The PDK used here is IHP SG13G2 with a modified .lib file: the timing, capacitance and power values were changed, while the .lef, .gds and wire RC files are unchanged. All results below are for the modified .lib, and differ from what the original PDK gives.

<file path="src/rtl/cpu_types_pkg.sv">
// Shared CPU pipeline types: stage-register state encoding and per-stage payload structs.
package cpu_types_pkg;

  typedef enum logic [1:0] {PS_EMPTY, PS_ONE, PS_TWO} pipe_state_t;

  // Example EX/MEM payload; $bits(exmem_t) sets DATA_W at the EX/MEM boundary.
  typedef struct packed {
    logic [31:0] pc;
    logic [31:0] alu_res;
    logic [31:0] store_data;
    logic [4:0]  rd;
    logic        mem_rd;
    logic        mem_wr;
    logic        reg_wr;
    logic [1:0]  mem_size;
    logic [23:0] rsvd;
  } exmem_t;

  localparam int EXMEM_W = $bits(exmem_t);

  function automatic logic [1:0] occ_of(pipe_state_t s);
    case (s)
      PS_ONE:  occ_of = 2'd1;
      PS_TWO:  occ_of = 2'd2;
      default: occ_of = 2'd0;
    endcase
  endfunction

endpackage

</file>
<file path="src/rtl/pipe_stage_reg.sv">
// Parametrised pipeline stage register with valid/ready flow control, flush and an
// optional 2-entry skid buffer that registers in_ready to cut the stall path.
module pipe_stage_reg
  import cpu_types_pkg::*;
#(
  parameter int                 DATA_W     = 128,
  parameter bit                 SKID       = 1'b1,
  parameter logic [DATA_W-1:0]  RESET_DATA = '0
) (
  input  logic              CLK,
  input  logic              RST,
  input  logic              in_valid,
  output logic              in_ready,
  input  logic [DATA_W-1:0] in_data,
  input  logic              flush,
  output logic              out_valid,
  input  logic              out_ready,
  output logic [DATA_W-1:0] out_data,
  output logic [1:0]        occupancy
);

  logic [DATA_W-1:0] main_q;
  logic              accept;
  logic              deq;

  assign accept   = in_valid & in_ready;
  assign deq      = out_valid & out_ready;
  assign out_data = main_q;

  generate
    if (SKID) begin : g_skid
      pipe_state_t       state_q, state_d;
      logic [DATA_W-1:0] skid_q;
      logic              rdy_q;
      logic              load_main, load_skid, main_from_skid;

      always_comb begin
        state_d        = state_q;
        load_main      = 1'b0;
        load_skid      = 1'b0;
        main_from_skid = 1'b0;
        case (state_q)
          PS_EMPTY: if (accept) begin
            state_d   = PS_ONE;
            load_main = 1'b1;
          end
          PS_ONE: begin
            if (accept && deq) begin
              load_main = 1'b1;
            end else if (accept) begin
              state_d   = PS_TWO;
              load_skid = 1'b1;
            end else if (deq) begin
              state_d = PS_EMPTY;
            end
          end
          PS_TWO: if (deq) begin
            state_d        = PS_ONE;
            main_from_skid = 1'b1;
          end
          default: state_d = PS_EMPTY;
        endcase
        // Flush squashes entries but leaves data regs untouched; out_valid=0 masks them.
        if (flush) begin
          state_d        = PS_EMPTY;
          load_main      = 1'b0;
          load_skid      = 1'b0;
          main_from_skid = 1'b0;
        end
      end

      always_ff @(posedge CLK) begin
        if (RST) begin
          state_q <= PS_EMPTY;
          rdy_q   <= 1'b1;
          main_q  <= RESET_DATA;
          skid_q  <= RESET_DATA;
        end else begin
          state_q <= state_d;
          rdy_q   <= (state_d != PS_TWO);
          if (load_main)           main_q <= in_data;
          else if (main_from_skid) main_q <= skid_q;
          if (load_skid)           skid_q <= in_data;
        end
      end

      assign in_ready  = rdy_q;
      assign out_valid = (state_q != PS_EMPTY);
      assign occupancy = occ_of(state_q);
    end else begin : g_single
      logic vld_q;

      always_ff @(posedge CLK) begin
        if (RST) begin
          vld_q  <= 1'b0;
          main_q <= RESET_DATA;
        end else if (flush) begin
          vld_q  <= 1'b0;
        end else begin
          vld_q <= accept | (vld_q & ~out_ready);
          if (accept) main_q <= in_data;
        end
      end

      assign in_ready  = out_ready | ~vld_q;
      assign out_valid = vld_q;
      assign occupancy = {1'b0, vld_q};
    end
  endgenerate

endmodule

</file>
<file path="config.mk">
export PLATFORM = ihp-sg13g2
export DESIGN_NAME = pipe_stage_reg
export DESIGN_NICKNAME = d
export VERILOG_FILES = /design/src/rtl/cpu_types_pkg.sv /design/src/rtl/pipe_stage_reg.sv
export SDC_FILE = /design/constraint.sdc
export NUM_CORES = 1
export LEC_CHECK = 0
export ABC_AREA = 1
export BUFFER_PORTS_ARGS = -buffer_cell sg13g2_buf_2
export CAP_MARGIN = 20
export CORE_MARGIN = 24
export CORE_UTILIZATION = 50
export DETAILED_ROUTE_END_ITERATION = 6
export LIB_FILES = /design/modified/sg13g2_stdcell_typ_1p20V_25C.lib
export PLACE_DENSITY = 0.71
export REMOVE_ABC_BUFFERS = 1
export SLEW_MARGIN = 25
export SYNTH_ARGS = -nofsm -noshare
export SYNTH_HDL_FRONTEND = slang
export SYNTH_SLANG_ARGS = --single-unit
</file>
<file path="constraint.sdc">
create_clock -name CLK -period 2.2 [get_ports CLK]
set_clock_uncertainty 0.15 [all_clocks]
set_input_delay 0.44 -clock CLK [delete_from_list [all_inputs] [get_ports CLK]]
set_output_delay 0.44 -clock CLK [all_outputs]
set_load 0.005 [all_outputs]
</file>
<file path="ihp-sg13g2_excerpts/config.mk">
# From ihp-sg13g2/config.mk (excerpt)
# The design's config.mk overrides what is set with ?=.
export DONT_USE_CELLS += \
sg13g2_lgcp_1 \
sg13g2_sighold \
sg13g2_slgcp_1 \
sg13g2_dfrbp_2
export CORE_MARGIN ?= 17.5
export PLACE_DENSITY ?= 0.65
export MIN_ROUTING_LAYER    ?= Metal2
export MAX_ROUTING_LAYER    ?= Metal5
</file>
<file path="ihp-sg13g2_excerpts/tech.lef">
# From ihp-sg13g2/lef/sg13g2_tech.lef (excerpt)
LAYER Metal1
  TYPE ROUTING ;
  DIRECTION HORIZONTAL ;
  PITCH 0.42 ;
  WIDTH 0.16 ;
END Metal1
LAYER Metal2
  TYPE ROUTING ;
  DIRECTION VERTICAL ;
  PITCH 0.48 ;
  WIDTH 0.20 ;
END Metal2
LAYER Metal3
  TYPE ROUTING ;
  DIRECTION HORIZONTAL ;
  PITCH 0.42 ;
  WIDTH 0.20 ;
END Metal3
LAYER Metal4
  TYPE ROUTING ;
  DIRECTION VERTICAL ;
  PITCH 0.48 ;
  WIDTH 0.20 ;
END Metal4
LAYER Metal5
  TYPE ROUTING ;
  DIRECTION HORIZONTAL ;
  PITCH 0.42 ;
  WIDTH 0.20 ;
END Metal5
# From ihp-sg13g2/lef/sg13g2_stdcell.lef (excerpt)
SITE CoreSite
  CLASS CORE ;
  SIZE 0.48 BY 3.78 ;
END CoreSite
</file>
<file path="ihp-sg13g2_excerpts/setRC.tcl">
# From ihp-sg13g2/setRC.tcl (excerpt)
# kohm/um and pF/um, for estimates until the routed wires are extracted.
set_layer_rc -layer Metal2 -resistance 2.53519E-03 -capacitance 1.69121E-04
set_layer_rc -layer Metal3 -resistance 1.54329E-03 -capacitance 1.82832E-04
set_layer_rc -layer Metal4 -resistance 6.31424E-04 -capacitance 1.66454E-04
set_layer_rc -layer Metal5 -resistance 6.84051E-04 -capacitance 8.57431E-05
set_wire_rc -signal -resistance 2.07259E-03 -capacitance 1.73072E-04
set_wire_rc -clock -resistance 2.48603E-03 -capacitance 1.44812E-04
</file>
<file path="ihp-sg13g2_excerpts/modified/cells.lib">
/* Modified .lib (not the original IHP SG13G2 values) */
/* An excerpt, not the whole library; the values are the modified ones that the flow read. It holds,
   for a selection of cell families, the type with the most instances after synthesis of run 1. Some
   cells of the worst setup path after synthesis of run 1 are included. Some of that path's arcs
   have their delay table, with only the index points near the path's slews and loads. Of an arc's
   conditions, only those that set its delay on the path are kept. Further tables are examples, with
   their first few index points only. Everything else is left out. */
/* /design/modified/sg13g2_stdcell_typ_1p20V_25C.lib (modified) */
library (sg13g2_stdcell_typ_1p20V_25C) {
  delay_model : table_lookup;
  capacitive_load_unit (1,pf);
  leakage_power_unit : "1pW";
  time_unit : "1ns";
  voltage_unit : "1V";
  nom_voltage : 1.2;
  power_lut_template (POWER_7x7ds1) {
    variable_1 : input_transition_time;
    variable_2 : total_output_net_capacitance;
  }
  lu_table_template (TIMING_DELAY_7x7ds1) {
    variable_1 : input_net_transition;
    variable_2 : total_output_net_capacitance;
  }
  power_lut_template (passive_POWER_7x1ds1) {
    variable_1 : input_transition_time;
  }
  cell (sg13g2_a21oi_1) {
    area : 9.072;
    cell_leakage_power : 174.005;
    pin (Y) {
      direction : "output";
      function : "!((A1*A2)+B1)";
      max_capacitance : 0.3;
      internal_power () {
        related_pin : "B1";
        rise_power (POWER_7x7ds1) {
          index_1 ("0.0186, 0.0966, 0.174");
          index_2 ("0.001, 0.0234, 0.039");
          values ( \
            "0.00205045, 0.00245955, 0.00242181", \
            "0.0019961, 0.00223201, 0.00227592", \
            "0.0021369, 0.00216202, 0.00221642" \
          );
        }
      }
    }
    pin (A1) {
      direction : "input";
      capacitance : 0.00226044;
      rise_capacitance : 0.00223944;
      fall_capacitance : 0.00228144;
    }
    pin (A2) {
      direction : "input";
      capacitance : 0.00228712;
      rise_capacitance : 0.00232187;
      fall_capacitance : 0.00225237;
    }
    pin (B1) {
      direction : "input";
      capacitance : 0.00215872;
      rise_capacitance : 0.0022116;
      fall_capacitance : 0.00210584;
    }
  }
  cell (sg13g2_a21oi_2) {
    area : 14.5152;
    pin (Y) {
      direction : "output";
      function : "!((A1*A2)+B1)";
      max_capacitance : 0.6;
      timing () {
        related_pin : "A1";
        timing_sense : negative_unate;
        timing_type : combinational;
        cell_fall (TIMING_DELAY_7x7ds1) {
          index_1 ("0.0186, 0.0966");
          index_2 ("0.001, 0.0468");
          values ( \
            "0.0216567, 0.0801774", \
            "0.0382343, 0.105396" \
          );
        }
      }
    }
    pin (A1) {
      direction : "input";
      capacitance : 0.00435978;
      rise_capacitance : 0.00431858;
      fall_capacitance : 0.00440097;
    }
    pin (A2) {
      direction : "input";
      capacitance : 0.00456021;
      rise_capacitance : 0.00462852;
      fall_capacitance : 0.0044919;
    }
    pin (B1) {
      direction : "input";
      capacitance : 0.00423008;
      rise_capacitance : 0.00433624;
      fall_capacitance : 0.00412392;
    }
  }
  cell (sg13g2_buf_2) {
    area : 9.072;
    cell_leakage_power : 245.086;
    pin (X) {
      direction : "output";
      function : "A";
      max_capacitance : 0.6;
    }
    pin (A) {
      direction : "input";
      capacitance : 0.00204302;
      rise_capacitance : 0.00207714;
      fall_capacitance : 0.00200891;
    }
  }
  cell (sg13g2_buf_8) {
    area : 23.5872;
    pin (X) {
      direction : "output";
      function : "A";
      max_capacitance : 2.4;
      timing () {
        related_pin : "A";
        timing_sense : positive_unate;
        timing_type : combinational;
        cell_rise (TIMING_DELAY_7x7ds1) {
          index_1 ("0.0186, 0.0966, 0.174");
          index_2 ("0.001, 0.1872");
          values ( \
            "0.0469311, 0.108117", \
            "0.0786899, 0.140864", \
            "0.0993518, 0.163175" \
          );
        }
      }
    }
    pin (A) {
      direction : "input";
      capacitance : 0.00668131;
      rise_capacitance : 0.0067929;
      fall_capacitance : 0.00656972;
    }
  }
  cell (sg13g2_dfrbpq_1) {
    area : 48.9888;
    cell_leakage_power : 939.349;
    pin (Q) {
      direction : "output";
      function : "IQ";
      max_capacitance : 0.3;
      timing () {
        related_pin : "CLK";
        timing_sense : non_unate;
        timing_type : rising_edge;
        cell_rise (TIMING_DELAY_7x7ds1) {
          index_1 ("0.0186, 0.0966");
          index_2 ("0.001, 0.0234");
          values ( \
            "0.090661, 0.128502", \
            "0.112452, 0.150627" \
          );
        }
      }
    }
    pin (CLK) {
      direction : "input";
      capacitance : 0.00207726;
      rise_capacitance : 0.00222701;
      fall_capacitance : 0.00190255;
      internal_power () {
        rise_power (passive_POWER_7x1ds1) {
          index_1 ("0.0186, 0.0966");
          values ( \
            "0.0114887, 0.0110869" \
          );
        }
      }
    }
    pin (D) {
      direction : "input";
      capacitance : 0.00106471;
      rise_capacitance : 0.00105715;
      fall_capacitance : 0.00107229;
    }
    pin (RESET_B) {
      direction : "input";
      capacitance : 0.00381499;
      rise_capacitance : 0.00382244;
      fall_capacitance : 0.00380879;
    }
    ff (IQ,IQN) {
      clear : "RESET_B'";
      clocked_on : "CLK";
      next_state : "D";
    }
  }
  cell (sg13g2_inv_1) {
    area : 5.4432;
    cell_leakage_power : 109.626;
    pin (Y) {
      direction : "output";
      function : "!(A)";
      max_capacitance : 0.3;
      timing () {
        related_pin : "A";
        timing_sense : negative_unate;
        timing_type : combinational;
        cell_fall (TIMING_DELAY_7x7ds1) {
          index_1 ("0.0186, 0.0966");
          index_2 ("0.001, 0.0234, 0.039");
          values ( \
            "0.0119303, 0.0432889, 0.0639648", \
            "0.0238105, 0.07071, 0.0932892" \
          );
        }
      }
    }
    pin (A) {
      direction : "input";
      capacitance : 0.00232263;
      rise_capacitance : 0.00236455;
      fall_capacitance : 0.00228073;
    }
  }
  cell (sg13g2_nand2_1) {
    area : 7.2576;
    cell_leakage_power : 181.99;
    pin (Y) {
      direction : "output";
      function : "!(A*B)";
      max_capacitance : 0.3;
      timing () {
        related_pin : "A";
        timing_sense : negative_unate;
        timing_type : combinational;
        cell_rise (TIMING_DELAY_7x7ds1) {
          index_1 ("0.0186, 0.0966, 0.174");
          index_2 ("0.001, 0.0234, 0.039");
          values ( \
            "0.0209006, 0.0799115, 0.119688", \
            "0.0402092, 0.119152, 0.160348", \
            "0.049845, 0.150243, 0.196359" \
          );
        }
      }
    }
    pin (A) {
      direction : "input";
      capacitance : 0.00207787;
      rise_capacitance : 0.0021079;
      fall_capacitance : 0.00204784;
    }
    pin (B) {
      direction : "input";
      capacitance : 0.00214425;
      rise_capacitance : 0.00222914;
      fall_capacitance : 0.00205934;
    }
  }
  cell (sg13g2_nor2_2) {
    area : 10.8864;
    cell_leakage_power : 424.604;
    pin (Y) {
      direction : "output";
      function : "!(A+B)";
      max_capacitance : 0.3;
    }
    pin (A) {
      direction : "input";
      capacitance : 0.00516495;
      rise_capacitance : 0.00512426;
      fall_capacitance : 0.00520565;
    }
    pin (B) {
      direction : "input";
      capacitance : 0.00498784;
      rise_capacitance : 0.0051185;
      fall_capacitance : 0.00485718;
    }
  }
  cell (sg13g2_nor2b_2) {
    area : 12.7008;
    pin (Y) {
      direction : "output";
      function : "!(A+!B_N)";
      max_capacitance : 0.6;
      timing () {
        related_pin : "B_N";
        timing_sense : positive_unate;
        timing_type : combinational;
        cell_rise (TIMING_DELAY_7x7ds1) {
          index_1 ("0.0186, 0.0966, 0.174");
          index_2 ("0.001, 0.0468");
          values ( \
            "0.0565613, 0.154067", \
            "0.0839405, 0.181531", \
            "0.102118, 0.20028" \
          );
        }
      }
    }
    pin (A) {
      direction : "input";
      capacitance : 0.00504777;
      rise_capacitance : 0.0051869;
      fall_capacitance : 0.00490864;
    }
    pin (B_N) {
      direction : "input";
      capacitance : 0.00238562;
      rise_capacitance : 0.00242527;
      fall_capacitance : 0.00234597;
    }
  }
  cell (sg13g2_o21ai_1) {
    area : 9.072;
    cell_leakage_power : 186.161;
    pin (Y) {
      direction : "output";
      function : "!((A1+A2)*B1)";
      max_capacitance : 0.3;
      timing () {
        related_pin : "B1";
        timing_sense : negative_unate;
        timing_type : combinational;
        when : "(!A1 * A2)";
        cell_rise (TIMING_DELAY_7x7ds1) {
          index_1 ("0.0186, 0.0966, 0.174");
          index_2 ("0.001, 0.0234");
          values ( \
            "0.0144162, 0.0571247", \
            "0.0274956, 0.0809908", \
            "0.0343818, 0.100898" \
          );
        }
      }
      internal_power () {
        related_pin : "B1";
        rise_power (POWER_7x7ds1) {
          index_1 ("0.0186, 0.0966");
          index_2 ("0.001, 0.0234");
          values ( \
            "0.00136365, 0.00177718", \
            "0.00124016, 0.00158713" \
          );
        }
      }
    }
    pin (A1) {
      direction : "input";
      capacitance : 0.0030344;
      rise_capacitance : 0.00311776;
      fall_capacitance : 0.00295103;
    }
    pin (A2) {
      direction : "input";
      capacitance : 0.00300654;
      rise_capacitance : 0.00317479;
      fall_capacitance : 0.00283829;
    }
    pin (B1) {
      direction : "input";
      capacitance : 0.00288867;
      rise_capacitance : 0.00296966;
      fall_capacitance : 0.00280768;
    }
  }
  cell (sg13g2_tiehi) {
    area : 7.2576;
    cell_leakage_power : 81.8732;
    pin (L_HI) {
      direction : "output";
      function : "1";
    }
  }
}
</file>
The following results are with the modified .lib, not the original.
[Cells and area after synthesis of run 1, for the excerpt's cell types]
Instances and area
  o21ai_1: number 385, area of all instances 3492.7 µm²
  dfrbpq_1: number 259, area of all instances 12688.1 µm²
  a21oi_1: number 250, area of all instances 2268.0 µm²
  inv_1: number 137, area of all instances 745.7 µm²
  nand2_1: number 134, area of all instances 972.5 µm²
  buf_2: number 41, area of all instances 372.0 µm²
  buf_8: number 22, area of all instances 518.9 µm²
  a21oi_2: number 10, area of all instances 145.2 µm²
  nor2_2: number 4, area of all instances 43.5 µm²
  nor2b_2: number 1, area of all instances 12.7 µm²
  tiehi: number 1, area of all instances 7.3 µm²
  types not in the excerpt (9): number 62, area of all instances 776.6 µm²
  all cells: number 1306, area of all instances 22043.1 µm²

[Cell delays on the worst setup path before layout of run 1]
Ideal clock, no wire load.
Start of the path
  path kind: input to register
  input arrival: 0.4400 ns
Arcs
  inv_1: timing arc A to Y, edge in and out rise to fall, slew at the input 0.0000 ns, output load 0.0027 pF, arc delay 0.0112 ns, arrival at the output 0.4512 ns
  nor2_1: timing arc A to Y, edge in and out fall to rise, slew at the input 0.0071 ns, output load 0.0045 pF, arc delay 0.0424 ns, arrival at the output 0.4937 ns
  nor2b_2: timing arc B_N to Y, edge in and out rise to rise, slew at the input 0.0392 ns, output load 0.0068 pF, arc delay 0.0761 ns, arrival at the output 0.5698 ns
  buf_8: timing arc A to X, edge in and out rise to rise, slew at the input 0.0351 ns, output load 0.0148 pF, arc delay 0.0582 ns, arrival at the output 0.6280 ns
  inv_1: timing arc A to Y, edge in and out rise to fall, slew at the input 0.0183 ns, output load 0.0066 pF, arc delay 0.0197 ns, arrival at the output 0.6476 ns
  buf_8: timing arc A to X, edge in and out fall to fall, slew at the input 0.0158 ns, output load 0.0226 pF, arc delay 0.0582 ns, arrival at the output 0.7059 ns
  buf_8: timing arc A to X, edge in and out fall to fall, slew at the input 0.0201 ns, output load 0.0279 pF, arc delay 0.0615 ns, arrival at the output 0.7674 ns
  buf_4: timing arc A to X, edge in and out fall to fall, slew at the input 0.0219 ns, output load 0.0281 pF, arc delay 0.0696 ns, arrival at the output 0.8370 ns
  o21ai_1: timing arc B1 to Y, edge in and out fall to rise, slew at the input 0.0304 ns, output load 0.0043 pF, arc delay 0.0230 ns, arrival at the output 0.8599 ns
  a21oi_2: timing arc A1 to Y, edge in and out rise to fall, slew at the input 0.0455 ns, output load 0.0011 pF, arc delay 0.0275 ns, arrival at the output 0.8874 ns
End of the path
  arrival: 0.8874 ns
  required time: 1.9823 ns
  path slack: 1.0949 ns

The following results are with the modified .lib, not the original.
==> flow_summary.toml, run 1 <==
[layout]
final_design_area_no_fill_um2 = 28000
antennaDiodeCount = 0
final_cells = 1934
area_delta_synth_final_pct = 27.1
post_route_cells_drive_above_1_share_pct = 17.3
nets = 2061
layout_common_cells = "o21ai_1 (385), buf_2 (267), dfrbpq_1 (259), tiehi (259), a21oi_1 (250)"
final_util_pct = 65.4
mostFrequentLayoutCell = "o21ai_1"
final.fill_count = 2168

[yosys]
synth_warnings = 1
synth.mux.area_fraction_pct = 0
synth.top_cells.by_area = "dfrbpq_1 (58%), o21ai_1 (16%), a21oi_1 (10%), nand2_1 (4.4%), inv_1 (3.4%)"
mapped_area_um2 = 22000
largest_family_of_logic_cells_by_synthesized_area = "compound AO/OA/AOI/OAI gates"
synth_cell_type_count = 20
synthXorXnorAreaFrac_pct = 0
postSynthAreaPerCell_um2 = 16.9
seq_area_frac_synth_pct = 57.6
yosysTopAreaCell = "dfrbpq_1"
synthSimpleGateAreaFrac_pct = 4.95
synthesis.instances = 1306
synthDominantCellAreaShare_pct = 57.6
compound_cell_area_share_of_the_yosys_netlist_pct = 26.8
yosys_register_bits = 259

[placed_design]
port_buffers = 264
hpwl_um = 38800
placement.cell_area_um2 = 26000
place.detailed.instances = 1884
placement.setup.worst_slack_ns = 0.513
gp_congestion = 0.538

[timing]
totalNegativeSetupSlack_ns = 0
final_critical_path_setup_slack_ns = 0.726
achievable-frequency_mhz = 678
grt_setup_unrepaired = "no"
final.period_utilization_pct = 67.0
fanout_violations = 0
final-hold-violation-count = 0
maxSlewViolCount = 0
finalWorstPathRequiredPeriod_ns = 1.47
max-slew-margin-rel_pct = 90.2
final-setup-viol-count = 0
max_slew.worst_pin.slew_ns = 0.244

[clocking]
tritoncts_clock_tree = "done"
clock_latency_on_the_worst_skew_pair_ns = 0.23
path_clk_slew_ns = 0.02
clk_root_buffer_cell = "buf_8"
cts_max_level = 3
cts.repair_timing.setup_buffer_count = 0
numCtsBuffers = 42
numClockSinks = 259
cts.path.max_buffers = 3
cts_hold_buf = 0
count_of_instances_resized_after_the_clock_tree_is_built = 0

[power]
power_density_nw_per_um2 = 436
vdd.ir_drop.worst_v = 0.00540
static_leakage_nw = 1600

[worst_setup_path]
path_class = "primary input to register"
worst-endpoint-required_ns = 2.21
timing.critical_path.fanout_max = 8
regToRegStartpoint = "g_skid.state_q[0]"
worst_ep_arrival_time_ns = 1.49
endpoint = "out_data[29]"
start_kind = "primary input"
cp-startpoint = "out_ready"
timing.rr.end = "out_data[29]"
rr_worst_depth = 11
crit_path_end_kind = "register"
ff2ff_setup_slack_ns = 0.88

[global_routing]
first_global_vias = 11000
antenna_found_initial = 0
grt-ovfl-total = 0
grt_max_degree = 9
first_pass_grt_wire_length_um = 74100
groute.usage.overall_pct = 9.48

[status]
outcome = "completed"

[detailed_routing]
routed-via-count = 10400
drt-vias-per-instance = 5.40
drtIter0Drc = 566
drc_errors = 0
antenna_left = 0
routedWlPerCell_um = 25.0
finalWirelength_um = 48400
drtPass1Iterations = 4

[floorplan]
ioPinCount = 265
die_width_um = 258
row_count = 54
tap_cells = 0
die_h_um = 258
fp.dieArea_um2 = 66500
core_area_um2 = 42800
initial_utilization_pct = 51.5

[worst_hold_path]
worstHoldPathType = "register to register"
hold_start = "out_data[100]"

[job]
cap_violations = 0
==> stage by stage <==
stage	hold slack (ns)	total power [mW]
floorplan	0.0163	7.31
global placement	0.0193	7.68
detailed placement	0.0203	7.70
CTS	0.0251	12.3
global route	0.0310	12.5
finish	0.0222	12.2
==> cell type report <==
cell class              count  area (µm²)  share of cell area, %
multi-input cells         791        7000                   25.0
repair buffers            436        3650                   13.0
clock buffers              49        2030                   7.23
inverters                 139         764                   2.73
flip-flops and latches    259       12700                   45.3
clock inverters             1        10.9                 0.0389
tie cells                 259        1880                   6.71
==> critical path: stages <==
cell and delay, ns:
buf_2 0.05, inv_1 0.04, nor2_2 0.03, nand2_1 0.11, buf_1 0.14, buf_1 0.15, buf_1 0.14, buf_1 0.16
buf_1 0.14, o21ai_1 0.04, a21oi_1 0.03
==> per-layer routing <==
metal / part of all wire, % / wire, µm / track usage, % / vias to the layer above
Metal5: 0 / 0 / 0 / -
Metal4: 2.2 / 1060 / 0.0720 / 0
Metal3: 47 / 22600 / 15.8 / 179
Metal2: 51 / 24700 / 22.7 / 4664
Metal1: - / - / - / 5606
==> where the power goes <==
group          switching [mW]  total (mW)  internal (mW)
clock                    1.17        4.55           3.38
combinational           0.392       0.674          0.282
sequential             0.0706        6.99           6.92
==> state kept, by name (all words and copies together), names as in the netlist <==
signal and flops:
in_ready 1, g_skid.skid_q 128, g_skid.state_q 2, out_data 128
==> synthesized netlist by cell type <==
cell type	instances
nor2_1	3
buf_4	22
inv_4	1
buf_1	27
nand4_1	1
tiehi	1
buf_8	22
buf_16	4
a21oi_1	250
nor2_2	4
inv_2	1
nand2_1	134
o21ai_1	385
nor2b_1	2
nor2b_2	1
buf_2	41
inv_1	137
nand2_2	1
dfrbpq_1	259
a21oi_2	10
==> kinds of logic after synthesis <==
kind of cell           count (synthesis)
AO/OA/AOI/OAI                        645
flip-flops                           259
buffers and inverters                255
AND/OR/NAND/NOR                      146
other                                  1
==> worst min-delay path by stage <==
stage,to,slack (ns),cells past startpoint
after floorplan,g_skid.skid_q[100],0.02,2
after global placement,out_data[101],0.02,2
after detailed placement,out_data[1],0.02,2
after CTS,out_data[100],0.03,2
after global routing,g_skid.skid_q[56],0.03,2
final,out_data[100],0.02,2
Power figures use the tool's default switching activity.
==> run 2: changes to the inputs <==
Settings changed: ABC_AREA 1 to 0, PLACE_DENSITY 0.71 to 0.73.
Clock period 2.2 ns to 1.2 ns, I/O delays scaled along.
The following results are with the modified .lib, not the original.
==> run 2 against run 1 <==
  * Largest power group unchanged
  * Via count rose by 9.5%
  * Final area rose by 14%
  * Highest routed layer unchanged
  * Clock power rose by 85%
  * Sequential power rose by 82%
  * Critical path type is now register to register
  * First-iteration DRC count rose by 18%
==> flow_summary.toml, run 2 <==
[clocking]
clk_root_buffer_cell = "buf_8"
cts_max_level = 3
cts_hold_buf = 129
numCtsBuffers = 42
path_clk_slew_ns = 0.02
count_of_instances_resized_after_the_clock_tree_is_built = 0
cts.path.max_buffers = 3
cts.repair_timing.setup_buffer_count = 0
numClockSinks = 259
clock_latency_on_the_worst_skew_pair_ns = 0.23
tritoncts_clock_tree = "done"

[yosys]
synth_top_flop_cell = "dfrbpq_1"
synth_warnings = 1
seq_area_frac_synth_pct = 51.9
synth.top_cells.by_area = "dfrbpq_1 (52%), a21oi_1 (11%), buf_16 (8.2%), a21oi_2 (5.9%), nand2_2 (5.3%)"
yosys.cell_count.top_type = "a21oi_1"
synth_cell_type_count = 25
synth_top_cells_by_count = "a21oi_1 (284), dfrbpq_1 (259), nand2_1 (140), o21ai_1 (131), nand2b_1 (129)"
postSynthAreaPerCell_um2 = 18.9
mapped_area_um2 = 24500
yosysTopAreaCell = "dfrbpq_1"
synthDominantCellAreaShare_pct = 51.9
yosys_register_bits = 259
synthesis.instances = 1297

[worst_hold_path]
whs_endpoint = "out_data[13]"
worstHoldPathType = "register to register"
worst_hold_path.num_cells = 2
hold_start = "out_data[13]"

[timing]
final-hold-violation-count = 0
final.period_utilization_pct = 87.5
grt_setup_unrepaired = "no"
max_slew.worst_pin.slew_ns = 0.210
maxSlewViolCount = 0
achievable-frequency_mhz = 952
final-setup-viol-count = 0
fanout_violations = 0
finalWorstPathRequiredPeriod_ns = 1.05
max-slew-margin-rel_pct = 91.6

[layout]
layout_common_cells = "buf_2 (343), a21oi_1 (284), dfrbpq_1 (259), tiehi (259), buf_1 (155)"
post_route_cells_drive_above_1_share_pct = 29.1
final_cells = 2114
antennaDiodeCount = 0
mostFrequentLayoutCell = "buf_2"
final_design_area_no_fill_um2 = 31800
nets = 2241
area_delta_synth_final_pct = 30.1

[power]
vdd.ir_drop.worst_v = 0.0192
post-layout-total-power_mw = 22.7
power_density_nw_per_um2 = 713
static_leakage_nw = 1780

[worst_setup_path]
start_kind = "register"
rr_worst_depth = 7
critical-path-max-stage-delay_ns = 0.14
path_class = "register to register"
crit_path_end_kind = "register"
worst-endpoint-required_ns = 1.21
path_buf_inv = 3
timing.rr.end = "g_skid.skid_q[110]"
timing.critical_path.fanout_max = 8
critical_path.slowest_cell = "nor4_2"
ff2ff_setup_slack_ns = 0.15
regToRegStartpoint = "g_skid.state_q[0]"
worst_ep_arrival_time_ns = 1.06
cp_top_family = "buffers and inverters"
critical_path.cell_chain = "nand2b_1, nor4_2, buf_2, buf_2, buf_1, nand2b_1, a21oi_1"

[placed_design]
hpwl_um = 42600
placement.cell_area_um2 = 27700
port_buffers = 264
place.detailed.instances = 1935
gp_congestion = 0.560

[global_routing]
grt_max_degree = 9
first_pass_grt_wire_length_um = 84400
antenna_found_initial = 0
groute.usage.overall_pct = 9.87
first_global_vias = 12000
grt-ovfl-total = 0

[detailed_routing]
finalWirelength_um = 55600
drc_errors = 0
routed-via-count = 11400
drtPass1Iterations = 4
drt-vias-per-instance = 5.41
routedWlPerCell_um = 26.3
drtIter0Drc = 667
antenna_left = 0

[floorplan]
fp.dieArea_um2 = 72500
die_h_um = 269
initial_utilization_pct = 51.4
ioPinCount = 265
row_count = 57
tap_cells = 0
core_area_um2 = 47600
die_width_um = 269

[job]
cap_violations = 0

[status]
outcome = "completed"
==> run 2: cell count changes in the layout (fill, tap and decap cells not counted), moves of 4 or more <==
cell / delta
o21ai_1: -254
inv_1: -133
buf_2: +76
buf_1: -14
nand2_2: +117
nor2_2: -4
nand2b_1: +129
nand2_1: +6
a21oi_2: +89
a21oi_1: +34
dlygate4sd3_1: +129
==> run 2: stage by stage <==
| stage | worst slack [ns] | TNS [ns] | util [%] | hold WS, ns |
|---|---|---|---|---|
| 6_report | 0.150 | 0 | 66.9 | 0.0144 |
| 3_3_place_gp | -0.0121 | -0.0344 | 58.2 | 0.0105 |
| 4_1_cts | 0.153 | 0 | 66.9 | 0.0140 |
| 3_5_place_dp | -0.0454 | -0.727 | 58.2 | 0.0128 |
| 2_1_floorplan | -2.79 | -528.19 | - | 0.00532 |
| 5_1_grt | 0.0689 | 0 | 66.9 | 0.0227 |
==> run 2: worst max path at each step <==
stage / start / end / slack, ns / depth (start not counted)
2_1_floorplan: out_ready / g_skid.skid_q[0] / -2.79 / 4
3_3_place_gp: out_ready / g_skid.skid_q[79] / -0.01 / 8
3_5_place_dp: out_ready / g_skid.skid_q[31] / -0.05 / 8
4_1_cts: g_skid.state_q[0] / g_skid.skid_q[31] / 0.15 / 7
5_1_grt: g_skid.state_q[0] / g_skid.skid_q[79] / 0.07 / 7
6_report: g_skid.state_q[0] / g_skid.skid_q[110] / 0.15 / 7
==> run 2: cell families (layout without fill, tap and decap cells) <==
logic type,after synthesis,after routing,share of synthesized area (%)
simple gates,398,398,14.8
other cells,1,259,0.0297
buf+inv,123,682,11.9
compound gates,515,515,21.3
mux,1,1,0.0742
flops,259,259,51.9
==> run 2: layout make-up <==
| class | instances | area, µm² |
|---|---|---|
| repair buffers | 627 | 6340 |
| inverters | 5 | 32.7 |
| flip-flops and latches | 259 | 12700 |
| clock buffers | 49 | 2030 |
| multi-input cells | 914 | 8850 |
| tie cells | 259 | 1880 |
| clock inverters | 1 | 10.9 |
| fillers | 2286 | 15700 |
==> run 2: power by group <==
group / switching [mW] / total [mW] / internal [mW]
sequential: 0.100 / 12.7 / 12.6
combinational: 0.749 / 1.57 / 0.817
clock: 2.24 / 8.43 / 6.19
total: 3.09 / 22.7 / 19.6
==> run 2: per-layer routing <==
| metal | global-route usage [%] | wire, µm | vias to the layer above |
|---|---|---|---|
| Metal1 | - | - | 5973 |
| Metal2 | 25.3 | 30800 | 5264 |
| Metal3 | 15.0 | 23500 | 209 |
| Metal4 | 0.207 | 1310 | 0 |
| Metal5 | 0 | 0 | - |
==> run 2: tightest hold or removal path, cell delays in order, from the launching register on <==
cell	delay (ns)
dfrbpq_1	0.10
nand2_1	0.03
a21oi_1	0.03
==> run 3: changes to the inputs <==
Clock period 1.2 ns to 0.95 ns, I/O delays scaled along.
The following results are with the modified .lib, not the original.
==> run 3 against run 2 <==
  * The run now ends with setup timing unresolved
  * Routed wire length increased by 7.0%
  * Register-to-register slack got worse by 0.19 ns
  * Sequential share of layout area down 4.1 points
  * Sequential power increased by 26%
  * Critical path depth increased by 1
  * Clock power grew 26%
  * Utilization rose by 7.8 points
  * Final cell count is 4.0% higher
  * Die area did not move
  * Setup slack worse by 0.19 ns
  * Largest cell class unchanged
  * Largest power group unchanged
==> flow_summary.toml, run 3 (same netlist as run 2, synthesis figures left out) <==
[timing]
finalWorstPathRequiredPeriod_ns = 0.990
grt_setup_unrepaired = "yes"
final-hold-violation-count = 0
fanout_violations = 0
totalNegativeSetupSlack_ns = -0.776
max_slew.worst_pin.slew_ns = 0.150
maxSlewViolCount = 0
final.period_utilization_pct = 104
final-setup-viol-count = 67
achievable-frequency_mhz = 1010
final_critical_path_setup_slack_ns = -0.0401
max-slew-margin-rel_pct = 94.0

[worst_setup_path]
critical-path-max-stage-delay_ns = 0.20
rr_worst_depth = 8
start_kind = "register"
regToRegStartpoint = "in_ready"
timing.critical_path.fanout_max = 6
worst-endpoint-required_ns = 0.96
worst_ep_arrival_time_ns = 1.00
path_class = "register to register"
endpoint = "out_data[51]"
ff2ff_setup_slack_ns = -0.04
path_buf_inv = 4
cp_top_family = "buffers and inverters"
timing.rr.end = "out_data[51]"
cpMostUsedCell = "buf_16"
critical_path_cell_count = 8
critical_path.cell_chain = "nand2_2, buf_2, or4_1, buf_8, buf_16, buf_16, o21ai_1, a21oi_2"
cp-startpoint = "in_ready"
crit_path_end_kind = "register"
critical_path.slowest_cell = "or4_1"

[global_routing]
first_global_vias = 12300
antenna_found_initial = 0
groute.usage.overall_pct = 10.1
grt-ovfl-total = 0
first_pass_grt_wire_length_um = 86500
grt_max_degree = 9

[detailed_routing]
routed-via-count = 12000
antenna_left = 0
drt-vias-per-instance = 5.44
drtPass1Iterations = 5
finalWirelength_um = 59500
drtIter0Drc = 773
routedWlPerCell_um = 27.1
drc_errors = 0

[floorplan]
tap_cells = 0
die_width_um = 269
die_h_um = 269
fp.dieArea_um2 = 72500
initial_utilization_pct = 51.4
core_area_um2 = 47600
row_count = 57
ioPinCount = 265

[power]
power_density_nw_per_um2 = 820
clock_power_share_pct = 36.5
netSwitchingPower_mw = 3.97
static_leakage_nw = 1650
switching_part_of_the_total_power_pct = 13.6
power.internal_mw = 25.2
p_comb_share_pct = 8.4
post-layout-total-power_mw = 29.1
vdd.ir_drop.worst_v = 0.0157
power.sequential.fraction_pct = 55.1

[clocking]
cts_max_level = 3
clk_root_buffer_cell = "buf_8"
path_clk_slew_ns = 0.02
tritoncts_clock_tree = "done"
numClockSinks = 259
clock_latency_on_the_worst_skew_pair_ns = 0.23
numCtsBuffers = 42
cts.path.max_buffers = 3

[worst_hold_path]
worstHoldPathType = "register to register"
worst_hold_path.num_cells = 2

[layout]
nets = 2325
layout_common_cells = "buf_2 (345), tiehi (259), a21oi_1 (257)"
post_route_cells_drive_above_1_share_pct = 35.4
mostFrequentLayoutCell = "buf_2"
antennaDiodeCount = 0
area_delta_synth_final_pct = 45.3

[status]
outcome = "finished with violations"
violations = "setup timing"

[placed_design]
placement.setup.worst_slack_ns = -0.295
hpwl_um = 43100
gp_congestion = 0.558
port_buffers = 264

[job]
cap_violations = 0
[run 3: cell types whose count changed in the layout (fill, tap and decap cells not counted), moves of 14 or more]
| cell | change |
|---|---|
| buf_1 | -39 |
| buf_8 | +57 |
| buf_4 | +14 |
| buf_16 | +49 |
| a21oi_2 | +27 |
| a21oi_1 | -27 |
[run 3: worst min path at each step]
stage,start,to,slack [ns]
after detailed placement,g_skid.skid_q[124],out_data[124],0.01
final,out_data[64],out_data[64],0.02
after CTS,out_data[9],out_data[9],0.02
after floorplan,g_skid.skid_q[102],out_data[102],0.005
after global routing,g_skid.skid_q[120],out_data[120],0.02
after global placement,g_skid.skid_q[118],out_data[118],0.01
[run 3: metal layers]
layer   global-route usage, %  share of wire [%]  vias to the layer above  wire (µm)
Metal5                      0                  0                        -          0
Metal2                   25.7                 55                     5466      32700
Metal1                      -                  -                     6159          -
Metal3                   15.5                 41                      328      24500
Metal4                  0.136                3.8                        0       2290
[run 3: final cells by class]
| cell class | count | area (µm²) |
|---|---|---|
| Clock buffer | 49 | 2030 |
| Fill cell | 1896 | 12000 |
| Timing Repair Buffer | 711 | 9860 |
| Sequential cell | 259 | 12700 |
| Clock inverter | 1 | 10.9 |
| Inverter | 5 | 32.7 |
| Tie cell | 259 | 1880 |
| Multi-Input combinational cell | 914 | 9030 |
[run 3: power by group through the flow]
| stage | Combinational, mW | Clock [mW] | Sequential [mW] |
|---|---|---|---|
| floorplan | 0.707 | 0 | 16.1 |
| global placement | 1.58 | 0 | 16.1 |
| detailed placement | 1.61 | 0 | 16.1 |
| CTS | 2.14 | 10.7 | 16.0 |
| global route | 2.67 | 11.1 | 16.1 |
| finish | 2.45 | 10.6 | 16.0 |
[run 3: timing repair]
action | 4_1_cts | 5_1_grt
endpoints found under the setup margin | 214 | 255
resized for setup | 95 | 237
setup buffers | 3 | 19
endpoints found under the hold margin | 257 | 0
hold buffers | 130 | 0
gates cloned | 0 | 0
pin swaps | 5 | 81
[run 3: per-stage QoR]
stage	area (µm²)	util (%)	instances	hold slack (ns)
5_1_grt	35500	74.7	2198	0.0247
3_5_place_dp	28200	59.3	1999	0.0128
6_report	35500	74.7	2198	0.0150
3_3_place_gp	28200	59.3	1998	0.0110
4_1_cts	33100	69.5	2182	0.0166
2_1_floorplan	23400	-	1437	0.00532
[run 3: worst register-to-register path, stage by stage, from the launching register on]
cell      delay, ns
dfrbpq_2       0.10
nand2_2        0.06
buf_2          0.07
or4_1          0.20
buf_8          0.10
buf_16         0.07
buf_16         0.06
o21ai_1        0.09
a21oi_2        0.03
